==> config.mk <==
export PLATFORM = asap7
export DESIGN_NAME = gb_irq_ctrl
export DESIGN_NICKNAME = d
export VERILOG_FILES = /design/src/rtl/gb_irq_ctrl.sv
export SDC_FILE = /design/constraint.sdc
export NUM_CORES = 1
export LEC_CHECK = 0
export BUFFER_PORTS_ARGS = -buffer_cell BUFx2_ASAP7_75t_R
export CORE_AREA = 1 1 9.5 5.5
export CORNER = TC
export CTS_CLUSTER_DIAMETER = 5
export DETAILED_ROUTE_END_ITERATION = 7
export DIE_AREA = 0 0 10.5 6.5
export HOLD_SLACK_MARGIN = 5.0
export PLACE_DENSITY = 0.85
export SETUP_SLACK_MARGIN = 15.0
export SYNTH_ARGS = -nofsm -noshare
export SYNTH_HDL_FRONTEND = slang
export SYNTH_SLANG_ARGS = --single-unit
==> constraint.sdc <==
# times in ps, capacitances in fF
create_clock -name clk -period 220 [get_ports clk]
set_input_delay 0 -clock clk [delete_from_list [all_inputs] [get_ports clk]]
set_output_delay 0 -clock clk [all_outputs]
set_load 5 [all_outputs]
==> src/rtl/gb_irq_ctrl.sv <==
// Interrupt controller owning IF/IE: detects peripheral requests into IF,
// resolves the highest-priority enabled request and clears it on dispatch.
module gb_irq_ctrl #(
  parameter int          NUM_IRQ       = 5,
  parameter logic [7:0]  LEVEL_MASK    = 8'h00,
  parameter logic [15:0] IF_ADDR       = 16'hFF0F,
  parameter logic [15:0] IE_ADDR       = 16'hFFFF,
  parameter logic [15:0] VECTOR_BASE   = 16'h0040,
  parameter int          VECTOR_STRIDE = 8
) (
  input  logic               clk,
  input  logic               reset,
  input  logic [15:0]        addr,
  input  logic [7:0]         data_i,
  input  logic               wren,
  output logic [7:0]         data_o,
  input  logic [NUM_IRQ-1:0] irq_i,
  input  logic               clear_interrupt_flag,
  output logic [7:0]         reg_IF,
  output logic [7:0]         reg_IE,
  output logic               irq_pending,
  output logic [15:0]        irq_vector
);

  logic [NUM_IRQ-1:0] if_q;
  logic [7:0]         ie_q;
  logic [NUM_IRQ-1:0] irq_d;

  logic [NUM_IRQ-1:0] lvl;
  logic [NUM_IRQ-1:0] set;
  logic [NUM_IRQ-1:0] pend;
  logic [NUM_IRQ-1:0] pick;
  logic [NUM_IRQ-1:0] ack_mask;
  logic [2:0]         idx;
  logic               found;
  logic               wr_if;
  logic               wr_ie;

  assign lvl   = LEVEL_MASK[NUM_IRQ-1:0];
  assign set   = (irq_i & lvl) | (irq_i & ~irq_d & ~lvl);
  assign pend  = if_q & ie_q[NUM_IRQ-1:0];
  assign wr_if = wren && (addr == IF_ADDR);
  assign wr_ie = wren && (addr == IE_ADDR);

  // Lowest pending index wins; pick is its one-hot form for the acknowledge.
  always_comb begin
    idx   = 3'd0;
    found = 1'b0;
    pick  = '0;
    for (int i = 0; i < NUM_IRQ; i++) begin
      if (pend[i] && !found) begin
        found   = 1'b1;
        idx     = 3'(i);
        pick[i] = 1'b1;
      end
    end
  end

  assign irq_pending = |pend;
  assign irq_vector  = VECTOR_BASE + 16'(idx) * 16'(VECTOR_STRIDE);
  assign ack_mask    = clear_interrupt_flag ? pick : '0;

  // Unimplemented IF bits read back as 1.
  always_comb begin
    reg_IF              = 8'hFF;
    reg_IF[NUM_IRQ-1:0] = if_q;
  end

  assign reg_IE = ie_q;

  always_comb begin
    data_o = 8'hFF;
    if (addr == IF_ADDR)      data_o = reg_IF;
    else if (addr == IE_ADDR) data_o = reg_IE;
  end

  // irq_d samples through reset so a line held high across reset is not an edge.
  always_ff @(posedge clk) begin
    irq_d <= irq_i;
    if (reset) begin
      if_q <= '0;
      ie_q <= 8'h00;
    end else begin
      if (wr_if) if_q <= data_i[NUM_IRQ-1:0] | set;
      else       if_q <= (if_q & ~ack_mask) | set;
      if (wr_ie) ie_q <= data_i;
    end
  end

endmodule

==> asap7_excerpts/config.mk <==
# From asap7/config.mk (excerpt)
# A value set with ?= is a default, which the design's own settings replace.
export DONT_USE_CELLS          = *x1p*_ASAP7* *xp*_ASAP7*
export DONT_USE_CELLS          += SDF* ICG*
export IO_PLACER_H             ?= M4
export IO_PLACER_V             ?= M5
export MIN_ROUTING_LAYER       ?= M2
export MIN_CLK_ROUTING_LAYER   ?= M4
export MAX_ROUTING_LAYER       ?= M7
==> asap7_excerpts/tech.lef <==
# From asap7/lef/asap7_tech_1x_201209.lef (excerpt)
LAYER M2
  TYPE ROUTING ;
  DIRECTION HORIZONTAL ;
  WIDTH 0.018 ;
  PITCH 0.045 0.036 ;
END M2
LAYER M3
  TYPE ROUTING ;
  DIRECTION VERTICAL ;
  PITCH 0.036 ;
  WIDTH 0.018 ;
END M3
LAYER M4
  TYPE ROUTING ;
  DIRECTION HORIZONTAL ;
  PITCH 0.048 ;
  WIDTH 0.024 ;
END M4
LAYER M5
  TYPE ROUTING ;
  DIRECTION VERTICAL ;
  PITCH 0.048 ;
  WIDTH 0.024 ;
END M5
LAYER M6
  TYPE ROUTING ;
  DIRECTION HORIZONTAL ;
  PITCH 0.064 ;
  WIDTH 0.032 ;
END M6
LAYER M7
  TYPE ROUTING ;
  DIRECTION VERTICAL ;
  PITCH 0.064 ;
  WIDTH 0.032 ;
  TYPE ROUTING ;
  DIRECTION VERTICAL ;
END M7
# From asap7/lef/asap7sc7p5t_28_R_1x_220121a.lef (excerpt)
SITE asap7sc7p5t
  CLASS CORE ;
  SIZE 0.054 BY 0.270 ;
END asap7sc7p5t
==> asap7_excerpts/setRC.tcl <==
# From asap7/setRC.tcl (excerpt)
# Resistance in kohm and capacitance in fF, per um of wire. Final timing uses extracted values instead.
set_layer_rc -layer M2 -resistance 4.62311E-02 -capacitance 1.84542E-01
set_layer_rc -layer M3 -resistance 3.63251E-02 -capacitance 1.53955E-01
set_layer_rc -layer M4 -resistance 2.03083E-02 -capacitance 1.89434E-01
set_layer_rc -layer M5 -resistance 1.93005E-02 -capacitance 1.71593E-01
set_layer_rc -layer M6 -resistance 1.18619E-02 -capacitance 1.76146E-01
set_layer_rc -layer M7 -resistance 1.25311E-02 -capacitance 1.47030E-01
set_wire_rc -signal -resistance 3.23151E-02 -capacitance 1.73323E-01
set_wire_rc -clock -resistance 5.13971E-02 -capacitance 1.44549E-01
==> asap7_excerpts/cells.lib <==
/* Parts of the Liberty data used for synthesis and timing (excerpt, values as in the source). It
   holds, for a selection of cell families, the type with the most total area after synthesis (run
   1). It also covers part of the worst setup path after layout (run 1). Delay tables are given for
   some arcs of that path. Units and nominal conditions, the same in each file, are given once.
   Other cells, attributes and tables are omitted. */
/* asap7/lib/NLDM/asap7sc7p5t_INVBUF_RVT_TT_nldm_220122.lib.gz */
library (asap7sc7p5t_INVBUF_RVT_TT_nldm_211120) {
  delay_model : table_lookup;
  capacitive_load_unit (1,ff);
  leakage_power_unit : "1pW";
  time_unit : "1ps";
  voltage_unit : "1V";
  input_threshold_pct_fall : 50;
  input_threshold_pct_rise : 50;
  nom_temperature : 25;
  nom_voltage : 0.7;
  output_threshold_pct_fall : 50;
  output_threshold_pct_rise : 50;
  slew_lower_threshold_pct_fall : 10;
  slew_lower_threshold_pct_rise : 10;
  slew_upper_threshold_pct_fall : 90;
  slew_upper_threshold_pct_rise : 90;
  operating_conditions (PVT_0P7V_25C) {
    process : 1;
    temperature : 25;
    voltage : 0.7;
  }
  lu_table_template (delay_template_7x7_x1) {
    variable_1 : input_net_transition;
    variable_2 : total_output_net_capacitance;
  }
  cell (BUFx2_ASAP7_75t_R) {
    area : 0.0729;
    leakage_power () {
      value : 136.426;
    }
    pin (Y) {
      direction : output;
      function : "A";
      max_capacitance : 92.16;
    }
    pin (A) {
      direction : input;
      capacitance : 0.534279;
    }
  }
  cell (BUFx3_ASAP7_75t_R) {
    area : 0.08748;
    pin (Y) {
      direction : output;
      function : "A";
      max_capacitance : 92.16;
      timing () {
        related_pin : "A";
        timing_sense : positive_unate;
        timing_type : combinational;
        cell_rise (delay_template_7x7_x1) {
          index_1 ("5, 10, 20, 40, 80, 160, 320");
          index_2 ("1.44, 2.88, 5.76, 11.52, 23.04, 46.08, 92.16");
          values ( \
            "15.3359, 17.743, 21.9643, 29.8402, 45.2127, 75.7325, 136.685", \
            "17.108, 19.5031, 23.7218, 31.6066, 46.9681, 77.5072, 138.462", \
            "20.3993, 22.7706, 26.961, 34.7612, 50.1283, 80.6707, 141.619", \
            "25.6271, 28.069, 32.3295, 40.228, 55.5787, 85.9752, 146.954", \
            "32.6833, 35.2581, 39.5581, 47.4627, 62.842, 93.3083, 154.336", \
            "41.9449, 44.8229, 49.3642, 57.2867, 72.6131, 103.187, 164.469", \
            "53.6869, 56.99, 62.0785, 70.2437, 85.4655, 115.86, 176.886" \
          );
        }
      }
    }
    pin (A) {
      direction : input;
      capacitance : 0.62959;
    }
  }
  cell (INVx1_ASAP7_75t_R) {
    area : 0.04374;
    leakage_power () {
      value : 51.1588;
    }
    pin (Y) {
      direction : output;
      function : "!A";
      max_capacitance : 46.08;
    }
    pin (A) {
      direction : input;
      capacitance : 0.619928;
    }
  }
}
/* asap7/lib/NLDM/asap7sc7p5t_OA_RVT_TT_nldm_211120.lib.gz */
library (asap7sc7p5t_OA_RVT_TT_nldm_211120) {
  cell (OA211x2_ASAP7_75t_R) {
    area : 0.11664;
    leakage_power () {
      value : 158.446;
    }
    pin (Y) {
      direction : output;
      function : "(A1 * B * C) + (A2 * B * C)";
      max_capacitance : 92.16;
    }
    pin (A1) {
      direction : input;
      capacitance : 0.488092;
    }
    pin (A2) {
      direction : input;
      capacitance : 0.516908;
    }
    pin (B) {
      direction : input;
      capacitance : 0.393812;
    }
    pin (C) {
      direction : input;
      capacitance : 0.404454;
    }
  }
}
/* asap7/lib/NLDM/asap7sc7p5t_SEQ_RVT_TT_nldm_220123.lib */
library (asap7sc7p5t_SEQ_RVT_TT_nldm_220123) {
  lu_table_template (delay_template_7x7) {
    variable_1 : input_net_transition;
    variable_2 : total_output_net_capacitance;
  }
  cell (DFFHQNx1_ASAP7_75t_R) {
    area : 0.2916;
    leakage_power () {
      value : 229.737;
    }
    pin (QN) {
      direction : output;
      function : "IQN";
      max_capacitance : 46.08;
      timing () {
        related_pin : "CLK";
        timing_sense : non_unate;
        timing_type : rising_edge;
        cell_rise (delay_template_7x7) {
          index_1 ("5, 10, 20, 40, 80, 160, 320");
          index_2 ("0.72, 1.44, 2.88, 5.76, 11.52, 23.04, 46.08");
          values ( \
            "46.8856, 51.7585, 59.6949, 73.0025, 96.6372, 142.289, 233.065", \
            "48.6113, 53.4897, 61.4278, 74.7336, 98.3684, 144.016, 234.801", \
            "51.8696, 56.7494, 64.6866, 77.9935, 101.628, 147.28, 238.056", \
            "57.2704, 62.1524, 70.0953, 83.3979, 107.046, 152.682, 243.462", \
            "64.7174, 69.5804, 77.5282, 90.8352, 114.478, 160.117, 250.894", \
            "74.8327, 79.7006, 87.6505, 100.964, 124.6, 170.263, 261.046", \
            "88.0252, 92.9301, 100.866, 114.184, 137.832, 183.475, 274.383" \
          );
        }
      }
    }
    pin (CLK) {
      direction : input;
      capacitance : 0.474736;
    }
    pin (D) {
      direction : input;
      capacitance : 0.558822;
    }
    ff (IQN,IQNN) {
      clocked_on : "CLK";
      next_state : "!D";
    }
  }
}
/* asap7/lib/NLDM/asap7sc7p5t_SIMPLE_RVT_TT_nldm_211120.lib.gz */
library (asap7sc7p5t_SIMPLE_RVT_TT_nldm_211120) {
  lu_table_template (delay_template_7x7_x1) {
    variable_1 : input_net_transition;
    variable_2 : total_output_net_capacitance;
  }
  cell (AND2x4_ASAP7_75t_R) {
    area : 0.1458;
    pin (Y) {
      direction : output;
      function : "(A * B)";
      max_capacitance : 184.32;
      timing () {
        related_pin : "A";
        timing_sense : positive_unate;
        timing_type : combinational;
        cell_rise (delay_template_7x7_x1) {
          index_1 ("5, 10, 20, 40, 80, 160, 320");
          index_2 ("2.88, 5.76, 11.52, 23.04, 46.08, 92.16, 184.32");
          values ( \
            "19.0612, 22.6542, 28.9304, 40.6716, 63.6538, 109.417, 200.8", \
            "20.2724, 23.8726, 30.1487, 41.8927, 64.878, 110.643, 202.022", \
            "22.5396, 26.1256, 32.4097, 44.1391, 67.1405, 112.907, 204.301", \
            "26.273, 29.9718, 36.3177, 48.1194, 71.1089, 116.886, 208.277", \
            "31.665, 35.4162, 41.8738, 53.7463, 76.8391, 122.658, 214.038", \
            "38.6182, 42.5711, 49.1244, 61.0611, 84.1754, 130.051, 221.479", \
            "46.8145, 51.3175, 58.1723, 70.2715, 93.3715, 139.166, 231.21" \
          );
        }
      }
    }
    pin (A) {
      direction : input;
      capacitance : 1.02282;
    }
    pin (B) {
      direction : input;
      capacitance : 0.986417;
    }
  }
  cell (OR2x2_ASAP7_75t_R) {
    area : 0.08748;
    leakage_power () {
      value : 150.186;
    }
    pin (Y) {
      direction : output;
      function : "(A) + (B)";
      max_capacitance : 92.16;
    }
    pin (A) {
      direction : input;
      capacitance : 0.506717;
    }
    pin (B) {
      direction : input;
      capacitance : 0.520764;
    }
  }
}
Use of the excerpt's cells after synthesis (run 1)
Cells by type
  DFFHQNx1: number 18, area 5.249 sq um
  OA211x2: number 11, area 1.283 sq um
  BUFx2: number 17, area 1.239 sq um
  INVx1: number 23, area 1.006 sq um
  OR2x2: number 10, area 0.875 sq um
  other types (21): number 51, area 6.036 sq um
  all cells: number 130, area 15.688 sq um

Slew, load and delay along the final worst setup path (run 1)
Extracted parasitics: loads include the wires, and delays are computed at the effective capacitance, not at the whole load.
Start of the path
  path type: reg-to-output
  launch clock arrival: 46.0 ps
Arcs
  DFFHQNx1: timing arc CLK->QN, transitions rise->rise, wire delay to the input 0.0 ps, input slew 32.6 ps, fanout 3, output load 2.32 fF, arc delay 64.9 ps
  OA222x2: timing arc C1->Y, transitions rise->rise, wire delay to the input 0.3 ps, input slew 32.8 ps, fanout 3, output load 2.38 fF, arc delay 41.8 ps
  AND2x4: timing arc A->Y, transitions rise->rise, wire delay to the input 0.2 ps, input slew 19.9 ps, fanout 2, output load 2.43 fF, arc delay 21.8 ps
  AND3x1: timing arc C->Y, transitions rise->rise, wire delay to the input 0.4 ps, input slew 10.8 ps, fanout 1, output load 0.65 fF, arc delay 24.1 ps
  BUFx3: timing arc A->Y, transitions rise->rise, wire delay to the input 0.0 ps, input slew 12.5 ps, fanout 1, output load 5.15 fF, arc delay 23.4 ps
End of the path
  data arrival time: 223.5 ps
  required time: 220.0 ps
  path slack: -3.5 ps

==> results.md, run 1 <==
- Fmax: 4470 MHz
- Antenna diode instance count: 0
- Total grt overflow: 0
- Reg2reg end: if_q[1]$_SDFF_PP0_
- Unrepaired setup endpoints after global routing: true
- Slowest stage cell on the critical path: DFFHQNx1_ASAP7_75t_R
- Area grow syn2layout: 55.9%
- Total via count in the routed design: 1614
- Number of buffers inserted during clock tree synthesis: 3
- Avg Cell Area, Syn: 0.121 µm²
- Share of cells above drive strength 1: 0.616
- Count of warnings emitted by yosys: 1
- Count of cells along the worst hold path: 4
- Critical path's top delay family: flip-flops
- Slew margin rel.: 0.744
- Row cnt: 16
- Worst Hold End: irq_d[3]$_DFF_P_
- CP arrival: 223 ps
- Max capacitance violation total: 0
- Sinks on Clock Net: 18
- Reg2Reg Depth: 5
- Clock edge transition at the registers on the reported setup and hold paths: 33 ps
- Power Total: 208 µW
- FF-to-FF setup slack: 27 ps
- Outcome: finished with violations
- Ratio of total power to cell area: 8490 nW/µm²
- Measured slew at the worst slew-check pin: 82.1 ps
- Failing checks: setup timing
- Leakage power: 24.7 nW
- Cell count after synthesis: 130
- Slew Limit Fails: 0
- Worst min-delay path class: in2reg
- Post-Route Skew: 3.59 ps
- Via count of the first global-routing pass: 1656
- Via/cell ratio: 6.00
- Die W: 10.5 µm
- Insertion delay of the later-clocked pin in the worst-skew pair: 46 ps
- Core area: 36.4 µm²
- Longest Clk Path Bufs: 2
- Critical setup path kind: reg2out
- Category of the worst setup path capture point: output port
- Clock root cell: BUFx2_ASAP7_75t_R
- Die Height: 6.50 µm
- Largest area contributor in the netlist: DFFHQNx1_ASAP7_75t_R
- Area contributors post-synth: DFFHQNx1_ASAP7_75t_R 33%, OA211x2_ASAP7_75t_R 8.2%, BUFx2_ASAP7_75t_R 7.9%
- Largest fanout on the critical path: 3
- Most common library cell in the layout ignoring fill and taps: BUFx2_ASAP7_75t_R
- Die Area: 68.3 µm²
- Routability congestion estimate: 0.543
- HPWL Detailed: 342 µm
- GR Util All Layers: 0.0834
- Critical path cell sequence: OA222x2 -> AND2x4 -> AND3x1 -> BUFx3
- Hold violation total from the final report: 0
- Clock H-tree levels: 1
- Initial cell density of the core: 0.431
- Layout Utilization: 0.672
- Number of search-and-repair iterations in the first detailed-routing pass: 3
- ANT nets after route: 0
- Post-DR wirelength/cell: 1.67 µm
- Total number of nets in the final design: 271
- Highest ir drop seen on vdd: 0.00267 V
- Initial DRC count: 38
- Required time worst endpoint: 220 ps
- Register area share after synthesis: 0.335
- Global-route wire length before repair: 726 µm
- Source of the worst register-to-register timing path: reg_IE[1]$_SDFFE_PP0P_
- Slowest Stage Delay on Critical Path: 65 ps
- Proportion of netlist area held by the largest area contributor: 0.335
- Syn Std Cell Area: 15.7 µm²
- Post-detailed-routing wire length: 450 µm
- Leading cell types in the layout, fill and taps excluded: 92 x BUFx2_ASAP7_75t_R, 22 x INVx1_ASAP7_75t_R, 18 x DFFHQNx1_ASAP7_75t_R
- Flop and latch count out of synthesis: 18
- Number of placed I/O pins: 74
- Buffer and inverter count on the worst path: 1
- Time the worst path needs with I/O delays and setup: 223 ps
- Library cells used by synthesis: 26
- Final hold slack: 6.13 ps
- DRC violation count after routing: 0
- Port Buffers: 57
- Maximum number of pins on one net before global-route repair: 11
- Period Utilization, post-route: 1.02
- Hold Crit Start: irq_i[3]
- Count of final setup violators: 2
- Clock tree from TritonCTS: built
- Post-route setup slack: -3.47 ps
- Nature of the critical path startpoint: flip-flop
-- routing by layer --
metal | up-vias | global-route usage | routed length [µm]
M5 | 0 | 0.0239 | 26
M6 | 0 | 0 | 0
M3 | 126 | 0.153 | 184
M7 | - | 0 | 0
M4 | 40 | 0.0420 | 70
M1 | 640 | - | -
M2 | 808 | 0.190 | 168
-- registers in the layout, summed over array words and instances, names as in the netlist --
register / count
if_q: 5
irq_d: 5
reg_IE: 8
-- worst max path at each step --
| stage | startpoint | to | slack [ps] | cells after the start |
|---|---|---|---|---|
| floorplan | reg_IE[1]$_SDFFE_PP0P_ | if_q[1]$_SDFF_PP0_ | 20 | 4 |
| global placement | reg_IE[1]$_SDFFE_PP0P_ | if_q[4]$_SDFF_PP0_ | 21 | 4 |
| detailed placement | reg_IE[1]$_SDFFE_PP0P_ | if_q[4]$_SDFF_PP0_ | 18 | 4 |
| CTS | if_q[1]$_SDFF_PP0_ | irq_vector[5] | -3 | 4 |
| global route | if_q[1]$_SDFF_PP0_ | irq_vector[5] | -10 | 4 |
| finish | if_q[0]$_SDFF_PP0_ | irq_vector[5] | -3 | 4 |
-- power breakdown --
group / switching, mW / internal (mW) / total [mW]
Combinational: 0.0283 / 0.0249 / 0.0532
Sequential: 0.00261 / 0.0982 / 0.101
Clock: 0.0313 / 0.0224 / 0.0537
Total: 0.0622 / 0.145 / 0.208
-- what timing repair did --
action / CTS / global route
hold buffers: 35 / 1
endpoints found under the setup margin: 4 / 5
resized for setup: 5 / 3
setup buffers: 5 / 2
cloned: 0 / 0
endpoints found under the hold margin: 18 / 1
pin swaps: 3 / 1
-- Yosys cell counts --
cell	instances
OA21x2_ASAP7_75t_R	1
AND5x1_ASAP7_75t_R	2
AND3x1_ASAP7_75t_R	5
NOR2x1_ASAP7_75t_R	3
OA211x2_ASAP7_75t_R	11
OAI22x1_ASAP7_75t_R	1
OR2x2_ASAP7_75t_R	10
INVx1_ASAP7_75t_R	23
AOI211x1_ASAP7_75t_R	4
AND4x2_ASAP7_75t_R	3
NAND3x1_ASAP7_75t_R	1
TIEHIx1_ASAP7_75t_R	1
OR4x1_ASAP7_75t_R	2
OA222x2_ASAP7_75t_R	4
NAND2x1_ASAP7_75t_R	4
BUFx2_ASAP7_75t_R	17
AND2x2_ASAP7_75t_R	2
AOI21x1_ASAP7_75t_R	4
OA22x2_ASAP7_75t_R	2
OAI21x1_ASAP7_75t_R	1
BUFx6f_ASAP7_75t_R	1
AOI22x1_ASAP7_75t_R	5
TIELOx1_ASAP7_75t_R	1
AND4x1_ASAP7_75t_R	2
AO21x1_ASAP7_75t_R	2
DFFHQNx1_ASAP7_75t_R	18
-- through the flow --
stage | setup WS (ps) | setup TNS, ps | std cells | area, µm²
4_1_cts | -3.07 | -3.07 | 266 | 24.1
3_3_place_gp | 20.8 | 0 | 222 | 20.7
5_1_grt | -9.69 | -17.7 | 269 | 24.5
2_1_floorplan | 20.4 | 0 | 144 | 16.3
6_report | -3.47 | -4.13 | 269 | 24.5
3_5_place_dp | 17.8 | 0 | 222 | 20.7
-- worst register-to-register path, delay by kind of cell, from the launching register on --
kind,cells,stage delay (ps)
AO/OA/AOI/OAI,3,84
buffers and inverters,2,35
flip-flops,1,61
-- final cells by class --
type	count	area, µm²
multi-input cells	69	8.03
clock buffers	4	0.335
tie cells	16	0.700
flip-flops and latches	18	5.25
fillers	188	11.9
well taps	32	0.933
repair buffers	107	8.18
inverters	23	1.02
-- logic make-up (layout without fill, tap and decap cells) --
family / after synthesis / count (layout) / share of synthesized area
and+or+nand+nor: 34 / 34 / 0.207
DFF: 18 / 18 / 0.335
other: 2 / 16 / 0.00558
buffers and inverters: 41 / 134 / 0.152
AOI/OAI and AO/OA: 35 / 35 / 0.300
No activity file was read; power rests on OpenSTA's default activity.
==> run 2, diff against run 1 <==
- BUFFER_PORTS_ARGS: -buffer_cell BUFx2_ASAP7_75t_R -> default
- CORE_AREA: 1 1 9.5 5.5 -> 1 1 6.6 6.8
- DIE_AREA: 0 0 10.5 6.5 -> 0 0 7.6 7.8
- DONT_BUFFER_PORTS: default -> 1
- PLACE_DENSITY: 0.85 -> 0.74
==> run 2 against run 1 <==
  * Hold slack lost 0.086 ps
  * Flip-flop and latch count unchanged
  * Count of clock-buffer cells in the layout unchanged
  * Non-clock buffer count shrank 30
  * Critical path depth increased by 1
  * Worst setup slack improved by 14 ps
  * Utilization grew 4.3 points
  * Global-route usage up 0.45 points
  * Clock skew rose by 0.074 ps
  * Fmax increased by 6.6%
  * The flow now finishes without violations
  * Via count fell by 7.5%
  * Combinational power fell by 12%
==> results.md, run 2 (same netlist as run 1, synthesis figures left out) <==
- Share of cells above drive strength 1: 0.565 (was 0.616)
- Total via count in the routed design: 1493 (was 1614)
- Clock H-tree levels: 1 (unchanged)
- Number of buffers inserted during clock tree synthesis: 3 (unchanged)
- Global-route wire length before repair: 668 µm (was 726 µm)
- Die Area: 59.3 µm² (was 68.3 µm²)
- Worst min-delay path class: in2reg (unchanged)
- Most common library cell in the layout ignoring fill and taps: BUFx2_ASAP7_75t_R (unchanged)
- Via/cell ratio: 6.00 (about the same)
- Period Utilization, post-route: 0.953 (was 1.02)
- Placed cell area: 17.3 µm² (was 20.7 µm²)
- Die Height: 7.80 µm (was 6.50 µm)
- Layout Utilization: 0.715 (was 0.672)
- Area grow syn2layout: 43.8% (was 55.9%)
- ANT nets after route: 0 (unchanged)
- Post-DR wirelength/cell: 1.69 µm (was 1.67 µm)
- Post-Route Skew: 3.67 ps (was 3.59 ps)
- Hold violation total from the final report: 0 (unchanged)
- Core area: 31.5 µm² (was 36.4 µm²)
- Reg2Reg Depth: 5 (unchanged)
- HPWL Detailed: 295 µm (was 342 µm)
- Post-route cell area: 22.6 µm² (was 24.5 µm²)
- Largest fanout on the critical path: 2 (was 3)
- Clock edge transition at the registers on the reported setup and hold paths: 34 ps (was 33 ps)
- Fmax: 4770 MHz (was 4470 MHz)
- Routed wire length on M4: 43 µm (was 70 µm)
- Measured slew at the worst slew-check pin: 95.7 ps (was 82.1 ps)
- Required time worst endpoint: 220 ps (about the same)
- Leakage power: 21.7 nW (was 24.7 nW)
- Nature of the critical path startpoint: flip-flop (unchanged)
- Count of cells along the worst hold path: 4 (unchanged)
- Critical setup path kind: reg2out (unchanged)
- Insertion delay of the later-clocked pin in the worst-skew pair: 46 ps (about the same)
- Sinks on Clock Net: 18 (unchanged)
- Routability congestion estimate: 0.478 (was 0.543)
- # fillers: 173 (was 188)
- Antenna diode instance count: 0 (unchanged)
- Via count of the first global-routing pass: 1568 (was 1656)
- Post-route setup TNS: 0 ps (was -4.13 ps)
- Number of placed I/O pins: 74 (unchanged)
- Ratio of total power to cell area: 8940 nW/µm² (was 8490 nW/µm²)
- Max capacitance violation total: 0 (unchanged)
- Outcome: completed (was finished with violations)
- DRC violation count after routing: 0 (unchanged)
- Leading cell types in the layout, fill and taps excluded: 58 x BUFx2_ASAP7_75t_R, 22 x BUFx3_ASAP7_75t_R, 21 x INVx1_ASAP7_75t_R (was 92 x BUFx2_ASAP7_75t_R, 22 x INVx1_ASAP7_75t_R, 18 x DFFHQNx1_ASAP7_75t_R)
- Initial cell density of the core: 0.497 (was 0.431)
- Initial DRC count: 23 (was 38)
- Final hold slack: 6.04 ps (was 6.13 ps)
- Unrepaired setup endpoints after global routing: true (unchanged)
- M3 wirelength from detailed routing: 210 µm (was 184 µm)
- Longest Clk Path Bufs: 2 (unchanged)
- Power Total: 202 µW (was 208 µW)
- Category of the worst setup path capture point: output port (unchanged)
- GR Util All Layers: 0.0879 (was 0.0834)
- CP arrival: 210 ps (was 223 ps)
- DR top layer: M5 (unchanged)
- Port Buffers: 0 (was 57)
- Maximum number of pins on one net before global-route repair: 11 (unchanged)
- Total grt overflow: 0 (unchanged)
- Number of search-and-repair iterations in the first detailed-routing pass: 2 (was 3)
- Number of flip-flops under the largest register name: 8 (unchanged)
- Highest ir drop seen on vdd: 0.00667 V (was 0.00267 V)
- Die W: 7.60 µm (was 10.5 µm)
- Count of final setup violators: 0 (was 2)
- Post-detailed-routing wire length: 422 µm (was 450 µm)
- Clock root cell: BUFx2_ASAP7_75t_R (unchanged)
- Clock tree from TritonCTS: built (unchanged)
- Slew margin rel.: 0.701 (was 0.744)
- Slew Limit Fails: 0 (unchanged)
- Row cnt: 21 (was 16)
- Time the worst path needs with I/O delays and setup: 210 ps (was 223 ps)
- M2 Routed Length: 134 µm (was 168 µm)
- Total number of nets in the final design: 241 (was 271)
[run 2: stage by stage]
step	setup WS (ps)	instances
2_1_floorplan	20.4	144
3_3_place_gp	17.1	181
3_5_place_dp	13.5	181
4_1_cts	12.1	249
5_1_grt	5.63	249
6_report	10.4	249
[run 2: area by class of cell]
| class | count | area (µm²) | share of cell area |
|---|---|---|---|
| Tie cell | 16 | 0.700 | 0.0310 |
| Multi-Input combinational cell | 69 | 8.08 | 0.358 |
| Tap cell | 42 | 1.22 | 0.0543 |
| Timing Repair Buffer | 77 | 5.93 | 0.263 |
| Inverter | 23 | 1.04 | 0.0459 |
| Clock buffer | 4 | 0.335 | 0.0149 |
| Sequential cell | 18 | 5.25 | 0.233 |
[run 2: final timing paths]
path,start,endpoint,slack (ps)
setup / recovery,reg_IE[2]$_SDFFE_PP0P_,irq_vector[3],10
hold / removal,irq_i[1],irq_d[1]$_DFF_P_,6
setup reg to reg,reg_IE[1]$_SDFFE_PP0P_,if_q[4]$_SDFF_PP0_,19
hold reg to reg,irq_d[0]$_DFF_P_,if_q[0]$_SDFF_PP0_,71
[run 2: per-layer routing]
| metal | up-vias | global-route usage |
|---|---|---|
| M1 | 580 | - |
| M2 | 753 | 0.159 |
| M3 | 112 | 0.196 |
| M4 | 48 | 0.0358 |
| M5 | 0 | 0.0379 |
| M6 | 0 | 0 |
| M7 | - | 0 |
[run 2: where the power goes]
| group | internal, mW | switching [mW] |
|---|---|---|
| Clock | 0.0224 | 0.0317 |
| Combinational | 0.0205 | 0.0264 |
| Sequential | 0.0982 | 0.00233 |
[run 2: what timing repair did]
action / CTS / global route
setup endpoints to repair: 4 / 2
hold endpoints to repair: 18 / 0
hold buffers: 55 / 0
resized for setup: 3 / 0
pin swaps: 2 / 0
setup buffers: 9 / 0
[run 2: critical path: stages (launching register included)]
cell	delay, ps
DFFHQNx1_ASAP7_75t_R	60
BUFx3_ASAP7_75t_R	22
NOR2x1_ASAP7_75t_R	11
OA22x2_ASAP7_75t_R	27
AO21x1_ASAP7_75t_R	25
INVx2_ASAP7_75t_R	18
